===== src/rtl/scan_counter_display_pkg.sv =====
// Shared definitions for the scanned 7-segment up/down counter: segment table,
// debounce state encoding and default parameter values.
package scan_counter_display_pkg;

    localparam int DEF_N_DIGITS    = 4;
    localparam int DEF_DB_CYCLES   = 250000;
    localparam int DEF_SCAN_CYCLES = 50000;

    typedef enum logic [1:0] {
        IDLE         = 2'd0,
        WAIT_PRESS   = 2'd1,
        PRESSED      = 2'd2,
        WAIT_RELEASE = 2'd3
    } db_state_e;

    // Active-low patterns {dp, g..a}; entry 0 is the rightmost element.
    localparam logic [15:0][7:0] SEG_TABLE = {
        8'h8E, 8'h86, 8'hA1, 8'hC6, 8'h83, 8'h88, 8'h90, 8'h80,
        8'hF8, 8'h82, 8'h92, 8'h99, 8'hB0, 8'hA4, 8'hF9, 8'hC0
    };

    function automatic logic [7:0] seg_decode(input logic [3:0] nibble);
        return SEG_TABLE[nibble];
    endfunction

endpackage


===== src/rtl/scan_counter_display_debounce_pulse.sv =====
// Button conditioner: 2-flop synchronizer, 4-state debounce FSM and a single
// registered pulse on each qualified press.
module debounce_pulse
    import scan_counter_display_pkg::*;
#(
    parameter int DB_CYCLES = DEF_DB_CYCLES
) (
    input  logic clock,
    input  logic reset_n,
    input  logic btn,
    output logic pulse
);

    localparam int CNT_W = $clog2(DB_CYCLES + 1);
    localparam logic [CNT_W-1:0] DB_LAST = CNT_W'(DB_CYCLES - 1);
    localparam logic [CNT_W-1:0] CNT_ONE = CNT_W'(1);

    logic [1:0]       sync;
    logic             level;
    db_state_e        state, state_next;
    logic [CNT_W-1:0] cnt, cnt_next;
    logic             pulse_next;

    assign level = sync[1];

    always_ff @(posedge clock or negedge reset_n) begin
        if (!reset_n) begin
            sync  <= '0;
            state <= IDLE;
            cnt   <= '0;
            pulse <= 1'b0;
        end else begin
            sync  <= {sync[0], btn};
            state <= state_next;
            cnt   <= cnt_next;
            pulse <= pulse_next;
        end
    end

    // The level seen on entering a wait state is already the first of the
    // DB_CYCLES stable samples, hence the counter starts at one.
    always_comb begin
        // NOTE: every combinational output gets a default first so no path
        // through the case can leave it unassigned and infer a latch.
        state_next = state;
        cnt_next   = cnt;
        pulse_next = 1'b0;
        case (state)
            IDLE: begin
                if (level) begin
                    state_next = WAIT_PRESS;
                    cnt_next   = CNT_ONE;
                end
            end
            WAIT_PRESS: begin
                if (!level) begin
                    state_next = IDLE;
                    cnt_next   = '0;
                end else if (cnt >= DB_LAST) begin
                    state_next = PRESSED;
                    cnt_next   = '0;
                    pulse_next = 1'b1;
                end else begin
                    cnt_next = cnt + 1'b1;
                end
            end
            PRESSED: begin
                if (!level) begin
                    state_next = WAIT_RELEASE;
                    cnt_next   = CNT_ONE;
                end
            end
            WAIT_RELEASE: begin
                if (level) begin
                    state_next = PRESSED;
                    cnt_next   = '0;
                end else if (cnt >= DB_LAST) begin
                    state_next = IDLE;
                    cnt_next   = '0;
                end else begin
                    cnt_next = cnt + 1'b1;
                end
            end
            default: begin
                state_next = IDLE;
                cnt_next   = '0;
            end
        endcase
    end

endmodule


===== src/rtl/scan_counter_display.sv =====
// Debounced up/down counter (hex or BCD) shown on a multiplexed, active-low
// 7-segment display with one digit enabled at a time.
module scan_counter_display
    import scan_counter_display_pkg::*;
#(
    parameter int N_DIGITS    = DEF_N_DIGITS,
    parameter int DB_CYCLES   = DEF_DB_CYCLES,
    parameter int SCAN_CYCLES = DEF_SCAN_CYCLES
) (
    input  logic                clock,
    input  logic                reset_n,
    input  logic                btn_up,
    input  logic                btn_down,
    input  logic                dec_mode,
    output logic [7:0]          leds,
    output logic [7:0]          segOutput,
    output logic [N_DIGITS-1:0] anodes
);

    localparam int COUNT_W = 4 * N_DIGITS;
    localparam int DIGIT_W = (N_DIGITS > 1) ? $clog2(N_DIGITS) : 1;
    localparam int SCAN_W  = $clog2(SCAN_CYCLES + 1);
    localparam logic [SCAN_W-1:0]  SCAN_LAST  = SCAN_W'(SCAN_CYCLES - 1);
    localparam logic [DIGIT_W-1:0] DIGIT_LAST = DIGIT_W'(N_DIGITS - 1);

    logic [1:0]          rst_pipe;
    logic                rst_n;
    logic                up_pulse, down_pulse;
    logic                mode_q;
    logic [COUNT_W-1:0]  count, count_next;
    logic [SCAN_W-1:0]   scan_cnt;
    logic [DIGIT_W-1:0]  digit;
    logic [3:0]          nibble;
    logic [7:0]          seg_q;
    logic [N_DIGITS-1:0] anodes_q;

    // Reset asserts immediately but releases two clocks later, in step with clock.
    always_ff @(posedge clock or negedge reset_n) begin
        if (!reset_n) rst_pipe <= '0;
        else          rst_pipe <= {rst_pipe[0], 1'b1};
    end
    assign rst_n = rst_pipe[1];

    debounce_pulse #(.DB_CYCLES(DB_CYCLES)) u_db_up (
        .clock  (clock),
        .reset_n(rst_n),
        .btn    (btn_up),
        .pulse  (up_pulse)
    );

    debounce_pulse #(.DB_CYCLES(DB_CYCLES)) u_db_down (
        .clock  (clock),
        .reset_n(rst_n),
        .btn    (btn_down),
        .pulse  (down_pulse)
    );

    // Ripple carry/borrow across BCD digits; all-9s and all-0s wrap naturally.
    function automatic logic [COUNT_W-1:0] bcd_step(input logic [COUNT_W-1:0] value,
                                                   input logic              down);
        logic [COUNT_W-1:0] r;
        logic               carry;
        r     = value;
        carry = 1'b1;
        for (int d = 0; d < N_DIGITS; d++) begin
            if (carry) begin
                if (!down) begin
                    if (r[4*d +: 4] == 4'd9) r[4*d +: 4] = 4'd0;
                    else begin
                        r[4*d +: 4] = r[4*d +: 4] + 4'd1;
                        carry       = 1'b0;
                    end
                end else begin
                    if (r[4*d +: 4] == 4'd0) r[4*d +: 4] = 4'd9;
                    else begin
                        r[4*d +: 4] = r[4*d +: 4] - 4'd1;
                        carry       = 1'b0;
                    end
                end
            end
        end
        return r;
    endfunction

    always_comb begin
        count_next = count;
        if (dec_mode != mode_q) begin
            count_next = '0;
        end else if (up_pulse && !down_pulse) begin
            count_next = dec_mode ? bcd_step(count, 1'b0) : count + 1'b1;
        end else if (down_pulse && !up_pulse) begin
            count_next = dec_mode ? bcd_step(count, 1'b1) : count - 1'b1;
        end
    end

    always_ff @(posedge clock or negedge rst_n) begin
        if (!rst_n) begin
            count  <= '0;
            mode_q <= 1'b0;
        end else begin
            count  <= count_next;
            mode_q <= dec_mode;
        end
    end

    assign nibble = 4'(count >> {digit, 2'b00});

    // Anodes and segments are registered together so they change in the same cycle.
    always_ff @(posedge clock or negedge rst_n) begin
        if (!rst_n) begin
            scan_cnt <= '0;
            digit    <= '0;
            anodes_q <= ~N_DIGITS'(1);
            seg_q    <= seg_decode(4'd0);
        end else begin
            if (scan_cnt == SCAN_LAST) begin
                scan_cnt <= '0;
                digit    <= (digit == DIGIT_LAST) ? '0 : digit + 1'b1;
            end else begin
                scan_cnt <= scan_cnt + 1'b1;
            end
            anodes_q <= ~(N_DIGITS'(1) << digit);
            seg_q    <= seg_decode(nibble);
        end
    end

    assign leds      = 8'(count);
    assign segOutput = seg_q;
    assign anodes    = anodes_q;

endmodule


===== config.mk =====
export PLATFORM = asap7
export DESIGN_NAME = scan_counter_display
export DESIGN_NICKNAME = d
export VERILOG_FILES = /design/src/rtl/scan_counter_display_pkg.sv /design/src/rtl/scan_counter_display_debounce_pulse.sv /design/src/rtl/scan_counter_display.sv
export SDC_FILE = /design/constraint.sdc
export NUM_CORES = 1
export LEC_CHECK = 0
export BUFFER_PORTS_ARGS = -buffer_cell BUFx4_ASAP7_75t_R
export CAP_MARGIN = 20
export CORE_ASPECT_RATIO = 0.5
export CORE_MARGIN = 0.5
export CORE_UTILIZATION = 40
export CORNER = BC
export DETAILED_ROUTE_END_ITERATION = 7
export GPL_ROUTABILITY_DRIVEN = 1
export PLACE_DENSITY = 0.56
export SLEW_MARGIN = 5
export SYNTH_ARGS = -nofsm -noshare
export SYNTH_HDL_FRONTEND = slang
export SYNTH_SLANG_ARGS = --single-unit

===== constraint.sdc =====
# times in ps, capacitances in fF
create_clock -name clock -period 660 [get_ports clock]
set_clock_uncertainty 20 [all_clocks]
set_input_delay 132 -clock clock [delete_from_list [all_inputs] [get_ports clock]]
set_output_delay 132 -clock clock [all_outputs]
set_load 5 [all_outputs]

==> results.sh, run 1 <==
export IMPL_status="complete, no violations"
export IMPL_synth_async_reset_ratio=1.000
export IMPL_power_density_nw_per_um2=4031
export IMPL_yosysSeqAreaShare=0.4152
export IMPL_crit_arrival_ps=186
export IMPL_dr_pass1_iters=3
export IMPL_timing_final_ws_setup_ps=322.4
export IMPL_antenna_diode_count=0
export IMPL_finalSetupViolCount=0
export IMPL_area_inside_the_core_boundary_sq_um=211.6
export IMPL_overflow=0
export IMPL_synth_top_cells_by_count="DFFASRHQNx1_ASAP7_75t_R, INVx1_ASAP7_75t_R, AO21x1_ASAP7_75t_R"
export IMPL_clock_fmax_ghz=2.962
export IMPL_final_net_count=722
export IMPL_clk_transition_reported_paths_ps=22
export IMPL_post_cts_setup_buffer_count=0
export IMPL_avgRoutedWirePerCell_um=1.882
export IMPL_ys_ff_latch=94
export IMPL_worstHoldPathCells=1
export IMPL_r2r_worst_path_cells=6
export IMPL_place_inst=782
export IMPL_max_cap_violations=0
export IMPL_dpl_instance_area_sq_um=91.23
export IMPL_finalCritPeriodShare=0.5116
export IMPL_post_route_cell_area_sq_um=93.44
export IMPL_place_ws_ps=301.8
export IMPL_timing_hold_worst_endpoint="u_db_up.sync[1]$_DFF_PN0_"
export IMPL_rr_endpoint="u_db_down.cnt[17]$_DFFE_PN0P_"
export IMPL_yosys_cell_count_top_type="DFFASRHQNx1_ASAP7_75t_R"
export IMPL_count_of_vias_placed_by_the_detailed_router=5892
export IMPL_worst_hold_path_type="register to register"
export IMPL_drt_first_iter_violations=150
export IMPL_initial_standard_cell_utilization_of_the_core=0.4056
export IMPL_maxSlewHeadroom=0.5530
export IMPL_setup_worst_path_class="register to primary output"
export IMPL_vdd_ir_drop_max_v=0.001722
export IMPL_finalSetupTns_ps=0
export IMPL_worst_slew_pin_transition_ps=143.1
export IMPL_die_area_sq_um=246.7
export IMPL_grt_pass1_wl_um=2461
export IMPL_tritoncts_num_buffers=9
export IMPL_die_w_um=21.72
export IMPL_routabilityCongestion=0.5347
export IMPL_finalWorstPathRequiredPeriod_ps=337.6
export IMPL_post_synthesis_cell_area_sq_um=85.83
export IMPL_r2r_start="u_db_down.cnt[0]$_DFFE_PN0P_"
export IMPL_detailed_place_hpwl_um=1033
export IMPL_hold_worst_slack_ps=11.38
export IMPL_ioPinCount=25
export IMPL_rsz_0062_raised_after_global_routing="false"
export IMPL_cp_start_kind="register"
export IMPL_die_h_um=11.36
export IMPL_route_detailed_vias_per_inst=7.383
export IMPL_critical_path_peak_fanout=14
export IMPL_leakage_nw=47.96
export IMPL_clockRootBuffer="BUFx4_ASAP7_75t_R"
export IMPL_endpoint_kind="primary output"
export IMPL_timing_reg2reg_setup_slack_ps=354
export IMPL_clock_sinks=94
export IMPL_yosys_warnings=1
export IMPL_synthesis_area_per_instance_sq_um=0.1358
export IMPL_cts_max_level=3
export IMPL_number_of_global_route_vias_before_repair=5234
export IMPL_synth_top_area_cell="DFFASRHQNx1_ASAP7_75t_R"
export IMPL_drive_gt1_frac=0.2161
export IMPL_yosys_cell_types_count=33
export IMPL_final_hold_viol_count=0
export IMPL_wl_um=1502
export IMPL_postCtsResizedCells=0
export IMPL_grt_max_degree=52
export IMPL_port_buffers=23
export IMPL_ys_flop_type="DFFASRHQNx1_ASAP7_75t_R"
export IMPL_cts_hold_buffers=0
export IMPL_detail_route_antenna_nets=0
export IMPL_clk_path_buf_depth=2
export IMPL_slew_violations=0
export IMPL_fp_row_count=38
export IMPL_postSynthCellCount=632
export IMPL_final_cell_count_no_fill=798
export IMPL_worst_hold_startpoint="u_db_up.sync[0]$_DFF_PN0_"
export IMPL_worst_skew_pair_late_latency_ps=50
export IMPL_drc_viols=0
export IMPL_cts_tree="done"
export IMPL_yosys_area_top_type_share=0.4152
export IMPL_worst_ep_required_time_ps=508
export IMPL_synth_top_cells_by_area="DFFASRHQNx1_ASAP7_75t_R, AO21x1_ASAP7_75t_R, INVx1_ASAP7_75t_R"
export IMPL_globalRouteTotalUtil=0.07644
export IMPL_area_growth_synth_to_final_pct=8.868
## area by class of cell
class / count / area, sq um
Inverter: 77 / 3.383
Multi-Input combinational cell: 415 / 43.36
Clock buffer: 14 / 2.027
Timing Repair Buffer: 24 / 2.435
Clock inverter: 2 / 0.1895
Fill cell: 1115 / 118.2
Tap cell: 76 / 2.216
Tie cell: 96 / 4.199
Sequential cell: 94 / 35.63
## logic make-up (layout without fill, tap and decap cells)
logic type / after synthesis / count (layout) / synth area share
other: 1 / 96 / 0.0005096
AOI/OAI and AO/OA: 184 / 184 / 0.2344
and+or+nand+nor: 203 / 203 / 0.2186
adders and majority gates: 1 / 1 / 0.001529
DFF: 94 / 94 / 0.4152
xor gates and xnor gates: 27 / 27 / 0.05062
buffers and inverters: 122 / 117 / 0.07916
## per-stage QoR
step / power (mW) / utilization
2_1_floorplan: 0.2179 / -
3_3_place_gp: 0.2233 / 0.4310
3_5_place_dp: 0.2234 / 0.4310
4_1_cts: 0.3815 / 0.4415
5_1_grt: 0.3908 / 0.4415
6_report: 0.3767 / 0.4415
## registers in the layout, summed over array words and instances (netlist names), 2 cells and up
name             cells
u_db_down.cnt       18
u_db_up.cnt         18
count               16
scan_cnt            16
segOutput            7
anodes               4
digit                2
rst_pipe             2
u_db_down.state      2
u_db_down.sync       2
u_db_up.state        2
u_db_up.sync         2
## worst max-delay path by stage
stage	cells after the start	from	endpoint	slack, ps
after floorplan	1	rst_pipe[1]$_DFF_PN0_	anodes[1]$_DFF_PN1_	356
after global routing	2	count[5]$_DFFE_PN0P_	leds[5]	314
after CTS	2	count[5]$_DFFE_PN0P_	leds[5]	320
after global placement	7	dec_mode	count[15]$_DFFE_PN0P_	304
after detailed placement	7	dec_mode	count[15]$_DFFE_PN0P_	302
final	2	count[5]$_DFFE_PN0P_	leds[5]	322
## cells in the final DEF (no fill, tap or decap), types with 9 or more instances in the layout
cell type | synthesis | routed
OA21x2_ASAP7_75t_R | 31 | 31
OAI21x1_ASAP7_75t_R | 28 | 28
OR3x1_ASAP7_75t_R | 35 | 35
BUFx4_ASAP7_75t_R | 0 | 32
XOR2x2_ASAP7_75t_R | 9 | 9
DFFASRHQNx1_ASAP7_75t_R | 94 | 94
AND3x1_ASAP7_75t_R | 24 | 24
AND4x1_ASAP7_75t_R | 14 | 14
TIEHIx1_ASAP7_75t_R | 1 | 96
INVx1_ASAP7_75t_R | 77 | 76
AO21x1_ASAP7_75t_R | 61 | 61
AND2x2_ASAP7_75t_R | 28 | 28
OA211x2_ASAP7_75t_R | 14 | 14
OR4x1_ASAP7_75t_R | 23 | 23
OR2x2_ASAP7_75t_R | 12 | 12
NOR2x1_ASAP7_75t_R | 25 | 25
AO32x1_ASAP7_75t_R | 21 | 21
NAND2x1_ASAP7_75t_R | 29 | 29
XNOR2x2_ASAP7_75t_R | 17 | 17
AOI21x1_ASAP7_75t_R | 10 | 10
## worst max-delay path, cell delays in order (launching register included)
cell	delay [ps]
DFFASRHQNx1_ASAP7_75t_R	82
INVx1_ASAP7_75t_R	24
BUFx4_ASAP7_75t_R	27
## report_power, final
part	internal (mW)	total [mW]	switching, mW	leakage [nW]
combinational	0.0334	0.0728	0.0393	36.2
clock	0.0823	0.157	0.0750	1.90
sequential	0.137	0.147	0.00991	9.83
## metal layers
metal	part of all wire	vias up	global-route usage	routed length, um
M3	0.50	194	0.1590	758
M6	0	0	0	0
M4	0.054	26	0.02318	81
M1	-	2279	-	-
M7	0	-	0	0
M2	0.43	3393	0.1760	643
M5	0.013	0	0.01387	19
Note: power is estimated with default switching activity, not from simulation.
==> run 2: changes to the inputs <==
--- a/config.mk
+++ b/config.mk
@@ -5,6 +5,7 @@
 export SDC_FILE = /design/constraint.sdc
 export NUM_CORES = 1
 export LEC_CHECK = 0
+export ABC_AREA = 1
 export BUFFER_PORTS_ARGS = -buffer_cell BUFx4_ASAP7_75t_R
 export CAP_MARGIN = 20
 export CORE_ASPECT_RATIO = 0.5
@@ -13,7 +14,7 @@
 export CORNER = BC
 export DETAILED_ROUTE_END_ITERATION = 7
 export GPL_ROUTABILITY_DRIVEN = 1
-export PLACE_DENSITY = 0.56
+export PLACE_DENSITY = 0.58
 export SLEW_MARGIN = 5
 export SYNTH_ARGS = -nofsm -noshare
 export SYNTH_HDL_FRONTEND = slang
==> constraint.sdc (replaced) <==
# times in ps, capacitances in fF
create_clock -name clock -period 300 [get_ports clock]
set_clock_uncertainty 20 [all_clocks]
set_input_delay 60 -clock clock [delete_from_list [all_inputs] [get_ports clock]]
set_output_delay 60 -clock clock [all_outputs]
set_load 5 [all_outputs]
==> results.sh, run 2 <==
export IMPL_clk_transition_reported_paths_ps=14
export IMPL_drive_gt1_frac=0.2318
export IMPL_mostFrequentLayoutCell="INVx1_ASAP7_75t_R"
export IMPL_wl_um=1657
export IMPL_final_cell_count_no_fill=917
export IMPL_yosys_area_top_type_share=0.3622
export IMPL_clockRootBuffer="BUFx8_ASAP7_75t_R"
export IMPL_top_regs="u_db_down.cnt: 18 flops, u_db_up.cnt: 18 flops"
export IMPL_hold_worst_slack_ps=3.317
export IMPL_final_fill_count=1219
export IMPL_m4_wirelength_um=113
export IMPL_synthesis_area_per_instance_sq_um=0.1355
export IMPL_crit_arrival_ps=265
export IMPL_detail_route_antenna_nets=0
export IMPL_grt_max_degree=71
export IMPL_count_of_vias_placed_by_the_detailed_router=6309
export IMPL_place_ws_ps=44.07
export IMPL_leakage_nw=54.76
export IMPL_finalCritPeriodShare=0.8571
export IMPL_initial_standard_cell_utilization_of_the_core=0.4125
export IMPL_detailed_place_hpwl_um=1224
export IMPL_maxSlewHeadroom=0.4857
export IMPL_final_hold_viol_count=0
export IMPL_clk_path_buf_depth=2
export IMPL_ys_flop_type="DFFASRHQNx1_ASAP7_75t_R"
export IMPL_clock_fmax_ghz=3.889
export IMPL_use_m3=0.1415
export IMPL_die_area_sq_um=280.2
export IMPL_rsz_0062_raised_after_global_routing="false"
export IMPL_grt_pass1_wl_um=2741
export IMPL_max_cap_violations=0
export IMPL_cts_max_level=3
export IMPL_synth_async_reset_ratio=1.000
export IMPL_setup_worst_path_class="register to register"
export IMPL_worst_hold_path_type="primary input to asynchronous set/reset pin"
export IMPL_clock_sinks=94
export IMPL_tritoncts_num_buffers=9
export IMPL_worst_ep_required_time_ps=308
export IMPL_power_density_nw_per_um2=15240
export IMPL_ys_ff_latch=94
export IMPL_drc_viols=0
export IMPL_final_net_count=837
export IMPL_synth_top_cells_by_count="INVx1_ASAP7_75t_R, DFFASRHQNx1_ASAP7_75t_R, NOR2x1_ASAP7_75t_R"
export IMPL_slew_violations=0
export IMPL_finalSetupViolCount=0
export IMPL_port_buffers=23
export IMPL_cp_start_kind="register"
export IMPL_dr_pass1_iters=4
export IMPL_worst_skew_pair_late_latency_ps=43
export IMPL_area_growth_synth_to_final_pct=9.084
export IMPL_postSynthCellCount=726
export IMPL_antenna_diode_count=0
export IMPL_yosys_cell_count_top_type="INVx1_ASAP7_75t_R"
export IMPL_cts_tree="done"
export IMPL_number_of_global_route_vias_before_repair=5676
export IMPL_timing_final_ws_setup_ps=42.87
export IMPL_finalWorstPathRequiredPeriod_ps=257.1
export IMPL_synth_top_cells_by_area="DFFASRHQNx1_ASAP7_75t_R, NOR2x1_ASAP7_75t_R, XOR2x2_ASAP7_75t_R"
export IMPL_wirelength_m2_um=747
export IMPL_post_route_cell_area_sq_um=107.3
export IMPL_m4_usage=0.02179
export IMPL_avgRoutedWirePerCell_um=1.807
export IMPL_endpoint_kind="register"
export IMPL_route_detailed_vias_per_inst=6.880
export IMPL_finalSetupTns_ps=0
export IMPL_place_inst=897
export IMPL_top_usage_layer="M2"
export IMPL_most_common_layout_cells="INVx1_ASAP7_75t_R, TIEHIx1_ASAP7_75t_R, DFFASRHQNx1_ASAP7_75t_R"
export IMPL_ioPinCount=25
export IMPL_overflow=0
export IMPL_yosys_cell_types_count=41
export IMPL_critical_path_peak_fanout=6
export IMPL_area_inside_the_core_boundary_sq_um=238.5
export IMPL_timing_reg2reg_setup_slack_ps=43
export IMPL_detailroute_wirelength_m3_um=778
export IMPL_drt_first_iter_violations=146
export IMPL_grt_util_m2=0.1912
export IMPL_die_h_um=12.09
export IMPL_yosys_warnings=1
export IMPL_dpl_instance_area_sq_um=104.7
export IMPL_worst_slew_pin_transition_ps=164.6
export IMPL_status="complete, no violations"
export IMPL_postCtsResizedCells=0
export IMPL_vdd_ir_drop_max_v=0.01055
export IMPL_synth_top_area_cell="DFFASRHQNx1_ASAP7_75t_R"
export IMPL_fp_row_count=40
export IMPL_globalRouteTotalUtil=0.07489
export IMPL_die_w_um=23.18
export IMPL_post_synthesis_cell_area_sq_um=98.39
export IMPL_yosysSeqAreaShare=0.3622
export IMPL_routabilityCongestion=0.5394
## run 2: changes by cell type after synthesis, sizes merged, moves of 23 or more
cell	previous run	this run
NOR2	25	89
NAND2	29	79
INV	77	111
OR3	35	2
XOR2	9	38
AO21	61	35
OAI22	5	28
## run 2: worst max-delay path, cell delays in order, from the launching register on
cell	delay [ps]
DFFASRHQNx1_ASAP7_75t_R	65
NAND2x2_ASAP7_75t_R	27
NOR2x2_ASAP7_75t_R	15
NAND2x2_ASAP7_75t_R	15
NOR2x2_ASAP7_75t_R	15
NAND2x2_ASAP7_75t_R	15
NOR2x2_ASAP7_75t_R	10
OAI21x1_ASAP7_75t_R	25
NOR3x1_ASAP7_75t_R	22
NOR2x2_ASAP7_75t_R	9
## run 2: per-stage QoR
step           power, mW  utilization
3_5_place_dp       1.292       0.4390
2_1_floorplan      1.206            -
5_1_grt            1.696       0.4499
3_3_place_gp       1.292       0.4390
6_report           1.635       0.4499
4_1_cts            1.646       0.4499
## run 2: logic make-up (layout without fill, tap and decap cells)
| logic type | count (synthesis) | after routing | share of synthesized area |
|---|---|---|---|
| AO/OA/AOI/OAI | 160 | 160 | 0.1888 |
| XOR/XNOR | 49 | 49 | 0.07988 |
| buffers and inverters | 145 | 161 | 0.08491 |
| flip-flops | 94 | 94 | 0.3622 |
| other | 1 | 96 | 0.0004446 |
| AND/OR/NAND/NOR | 277 | 277 | 0.2838 |
## run 2: where the power goes
group | internal (mW) | switching [mW] | total [mW]
clock network | 0.183 | 0.167 | 0.349
logic | 0.318 | 0.500 | 0.817
registers | 0.391 | 0.0776 | 0.469
total | 0.891 | 0.744 | 1.64
## run 2: per-layer routing
| metal | part of all wire | up-vias |
|---|---|---|
| M6 | 0 | 0 |
| M7 | 0 | - |
| M1 | - | 2451 |
| M2 | 0.45 | 3591 |
| M5 | 0.011 | 0 |
| M3 | 0.47 | 247 |
| M4 | 0.068 | 20 |
## run 2: final timing paths
check | from | endpoint | cells past startpoint
hold reg to reg | rst_pipe[0]$_DFF_PN0_ | rst_pipe[1]$_DFF_PN0_ | 1
min in group clock | rst_pipe[0]$_DFF_PN0_ | rst_pipe[1]$_DFF_PN0_ | 1
setup / recovery | count[4]$_DFFE_PN0P_ | count[12]$_DFFE_PN0P_ | 9
hold / removal | reset_n | rst_pipe[0]$_DFF_PN0_ | 2
setup reg to reg | count[4]$_DFFE_PN0P_ | count[12]$_DFFE_PN0P_ | 9
max in group asynchronous | rst_pipe[1]$_DFF_PN0_ | u_db_up.sync[0]$_DFF_PN0_ | 2
## run 2: repair_timing
item / 4_1_cts / 5_1_grt
hold buffers: 4 / 0
endpoints found under the hold margin: 4 / 0
setup buffers: 0 / 0
## run 2: final cells by class
class                      count  area (sq um)  area share
tie                           96         4.199     0.03913
tap                           80         2.333     0.02174
inverter                     111         5.176     0.04823
multi-input combinational    486         54.35      0.5065
clock buffer                  14         2.143     0.01997
clock inverter                 2        0.1750    0.001630
sequential                    94         35.63      0.3320
timing repair buffer          34         3.310     0.03084
==> run 3: changes to the inputs <==
--- a/config.mk
+++ b/config.mk
@@ -14,7 +14,7 @@
 export CORNER = BC
 export DETAILED_ROUTE_END_ITERATION = 7
 export GPL_ROUTABILITY_DRIVEN = 1
-export PLACE_DENSITY = 0.58
+export PLACE_DENSITY_LB_ADDON = 0.2
 export SLEW_MARGIN = 5
 export SYNTH_ARGS = -nofsm -noshare
 export SYNTH_HDL_FRONTEND = slang
==> results.sh, run 3 (synthesis results as in run 2) <==
export IMPL_fp_row_count=40
export IMPL_dr_pass1_iters=3
export IMPL_globalRouteTotalUtil=0.07465
export IMPL_power_density_nw_per_um2=15500
export IMPL_slew_violations=0
export IMPL_timing_reg2reg_setup_slack_ps=46
export IMPL_top_usage_layer="M2"
export IMPL_finalSetupViolCount=0
export IMPL_area_growth_synth_to_final_pct=9.321
export IMPL_clock_sinks=94
export IMPL_vdd_ir_drop_max_v=0.009388
export IMPL_worst_skew_pair_late_latency_ps=44
export IMPL_ioPinCount=25
export IMPL_grt_pass1_wl_um=2751
export IMPL_post_layout_total_power_mw=1.667
export IMPL_area_inside_the_core_boundary_sq_um=238.5
export IMPL_clk_path_buf_depth=2
export IMPL_clockRootBuffer="BUFx8_ASAP7_75t_R"
export IMPL_cts_max_level=3
export IMPL_max_cap_violations=0
export IMPL_status="complete, no violations"
export IMPL_antenna_diode_count=0
export IMPL_switching_share=0.4509
export IMPL_initial_standard_cell_utilization_of_the_core=0.4125
export IMPL_hold_worst_slack_ps=3.057
export IMPL_wl_um=1668
export IMPL_cp_start_kind="register"
export IMPL_finalSetupTns_ps=0
export IMPL_most_common_layout_cells="INVx1_ASAP7_75t_R, TIEHIx1_ASAP7_75t_R, DFFASRHQNx1_ASAP7_75t_R"
export IMPL_drt_first_iter_violations=119
export IMPL_final_net_count=836
export IMPL_top_regs="u_db_down.cnt: 18 flops, u_db_up.cnt: 18 flops"
export IMPL_port_buffers=23
export IMPL_detailed_place_hpwl_um=1238
export IMPL_worstSetupEndpoint="count[12]$_DFFE_PN0P_"
export IMPL_clk_transition_reported_paths_ps=14
export IMPL_r2r_start="count[0]$_DFFE_PN0P_"
export IMPL_rr_endpoint="count[12]$_DFFE_PN0P_"
export IMPL_detail_route_antenna_nets=0
export IMPL_mostFrequentLayoutCell="INVx1_ASAP7_75t_R"
export IMPL_switch_pwr_mw=0.7516
export IMPL_r2r_worst_path_cells=9
export IMPL_post_cts_setup_buffer_count=0
export IMPL_maxSlewHeadroom=0.5619
export IMPL_finalWorstPathRequiredPeriod_ps=254.0
export IMPL_critPathLaunch="count[0]$_DFFE_PN0P_"
export IMPL_worst_ep_required_time_ps=310
export IMPL_worst_slew_pin_transition_ps=140.2
export IMPL_tritoncts_num_buffers=9
export IMPL_die_area_sq_um=280.2
export IMPL_clock_power_share=0.227
export IMPL_postCtsResizedCells=0
export IMPL_worst_hold_path_type="primary input to asynchronous set/reset pin"
export IMPL_clock_fmax_ghz=3.937
export IMPL_grt_util_m2=0.1905
export IMPL_cellInternalPower_mw=0.9151
export IMPL_leakage_nw=55.08
export IMPL_grt_max_degree=74
export IMPL_rsz_0062_raised_after_global_routing="false"
export IMPL_crit_arrival_ps=264
export IMPL_use_m3=0.1447
export IMPL_final_hold_viol_count=0
export IMPL_m4_usage=0.01832
export IMPL_critical_path_peak_fanout=6
export IMPL_drive_gt1_frac=0.2309
export IMPL_route_detailed_vias_per_inst=6.731
export IMPL_routabilityCongestion=0.5303
export IMPL_cts_hold_buffers=3
export IMPL_power_combinational_fraction=0.491
export IMPL_setup_worst_path_class="register to register"
export IMPL_cts_tree="done"
export IMPL_endpoint_kind="register"
export IMPL_die_w_um=23.18
export IMPL_number_of_global_route_vias_before_repair=5676
export IMPL_overflow=0
export IMPL_utilization=0.4509
export IMPL_finalCritPeriodShare=0.8466
export IMPL_avgRoutedWirePerCell_um=1.821
export IMPL_count_of_vias_placed_by_the_detailed_router=6166
export IMPL_power_sequential_fraction=0.282
export IMPL_drc_viols=0
export IMPL_die_h_um=12.09
## run 3: cell count changes in the layout (fill, tap and decap cells not counted), sizes merged
cell / delta
INV: +1
BUF: -2
## run 3: area by class of cell
class | count | area, sq um
multi-input combinational | 486 | 54.35
clock buffer | 13 | 2.289
sequential | 94 | 35.63
inverter | 111 | 5.176
clock inverter | 3 | 0.2770
tap | 80 | 2.333
fill | 1238 | 131.0
tie | 96 | 4.199
timing repair buffer | 33 | 3.295
## run 3: how the worst min path moves through the flow
stage	cells after the start	startpoint	to	slack (ps)
global placement	1	u_db_up.sync[0]$_DFF_PN0_	u_db_up.sync[1]$_DFF_PN0_	11
finish	2	reset_n	rst_pipe[0]$_DFF_PN0_	3
CTS	2	reset_n	rst_pipe[0]$_DFF_PN0_	1
detailed placement	1	u_db_down.sync[0]$_DFF_PN0_	u_db_down.sync[1]$_DFF_PN0_	11
global route	2	reset_n	rst_pipe[0]$_DFF_PN0_	1
floorplan	1	rst_pipe[0]$_DFF_PN0_	rst_pipe[1]$_DFF_PN0_	11
## run 3: per-stage QoR
stage | cells | setup slack [ps] | cell area (sq um)
after CTS | 916 | 46.01 | 107.6
after global placement | 897 | 45.65 | 104.8
after detailed placement | 897 | 45.28 | 104.8
after global routing | 916 | 37.43 | 107.6
final | 916 | 46.02 | 107.6
after floorplan | 821 | 63.40 | 102.6
## run 3: power by group through the flow
stage / Combinational [mW] / Clock, mW / Sequential [mW]
2_1_floorplan: 0.762 / 0 / 0.444
3_3_place_gp: 0.816 / 0 / 0.478
3_5_place_dp: 0.817 / 0 / 0.478
4_1_cts: 0.820 / 0.386 / 0.470
5_1_grt: 0.853 / 0.399 / 0.474
6_report: 0.818 / 0.379 / 0.470
## run 3: critical path, stage by stage (launching register included)
cell and delay (ps):
DFFASRHQNx1_ASAP7_75t_R 61, NAND2x2_ASAP7_75t_R 27, NOR2x1_ASAP7_75t_R 16, NAND2x2_ASAP7_75t_R 16
NOR2x2_ASAP7_75t_R 17, NAND2x2_ASAP7_75t_R 16, NOR2x2_ASAP7_75t_R 10, OAI21x1_ASAP7_75t_R 24
NOR3x1_ASAP7_75t_R 22, NOR2x2_ASAP7_75t_R 9
## run 3: metal layers
layer	share of wire	routed length [um]	up-vias
M6	0	0	0
M4	0.058	97	19
M3	0.47	790	223
M2	0.46	762	3475
M1	-	-	2449
M5	0.010	17	0
M7	0	0	-
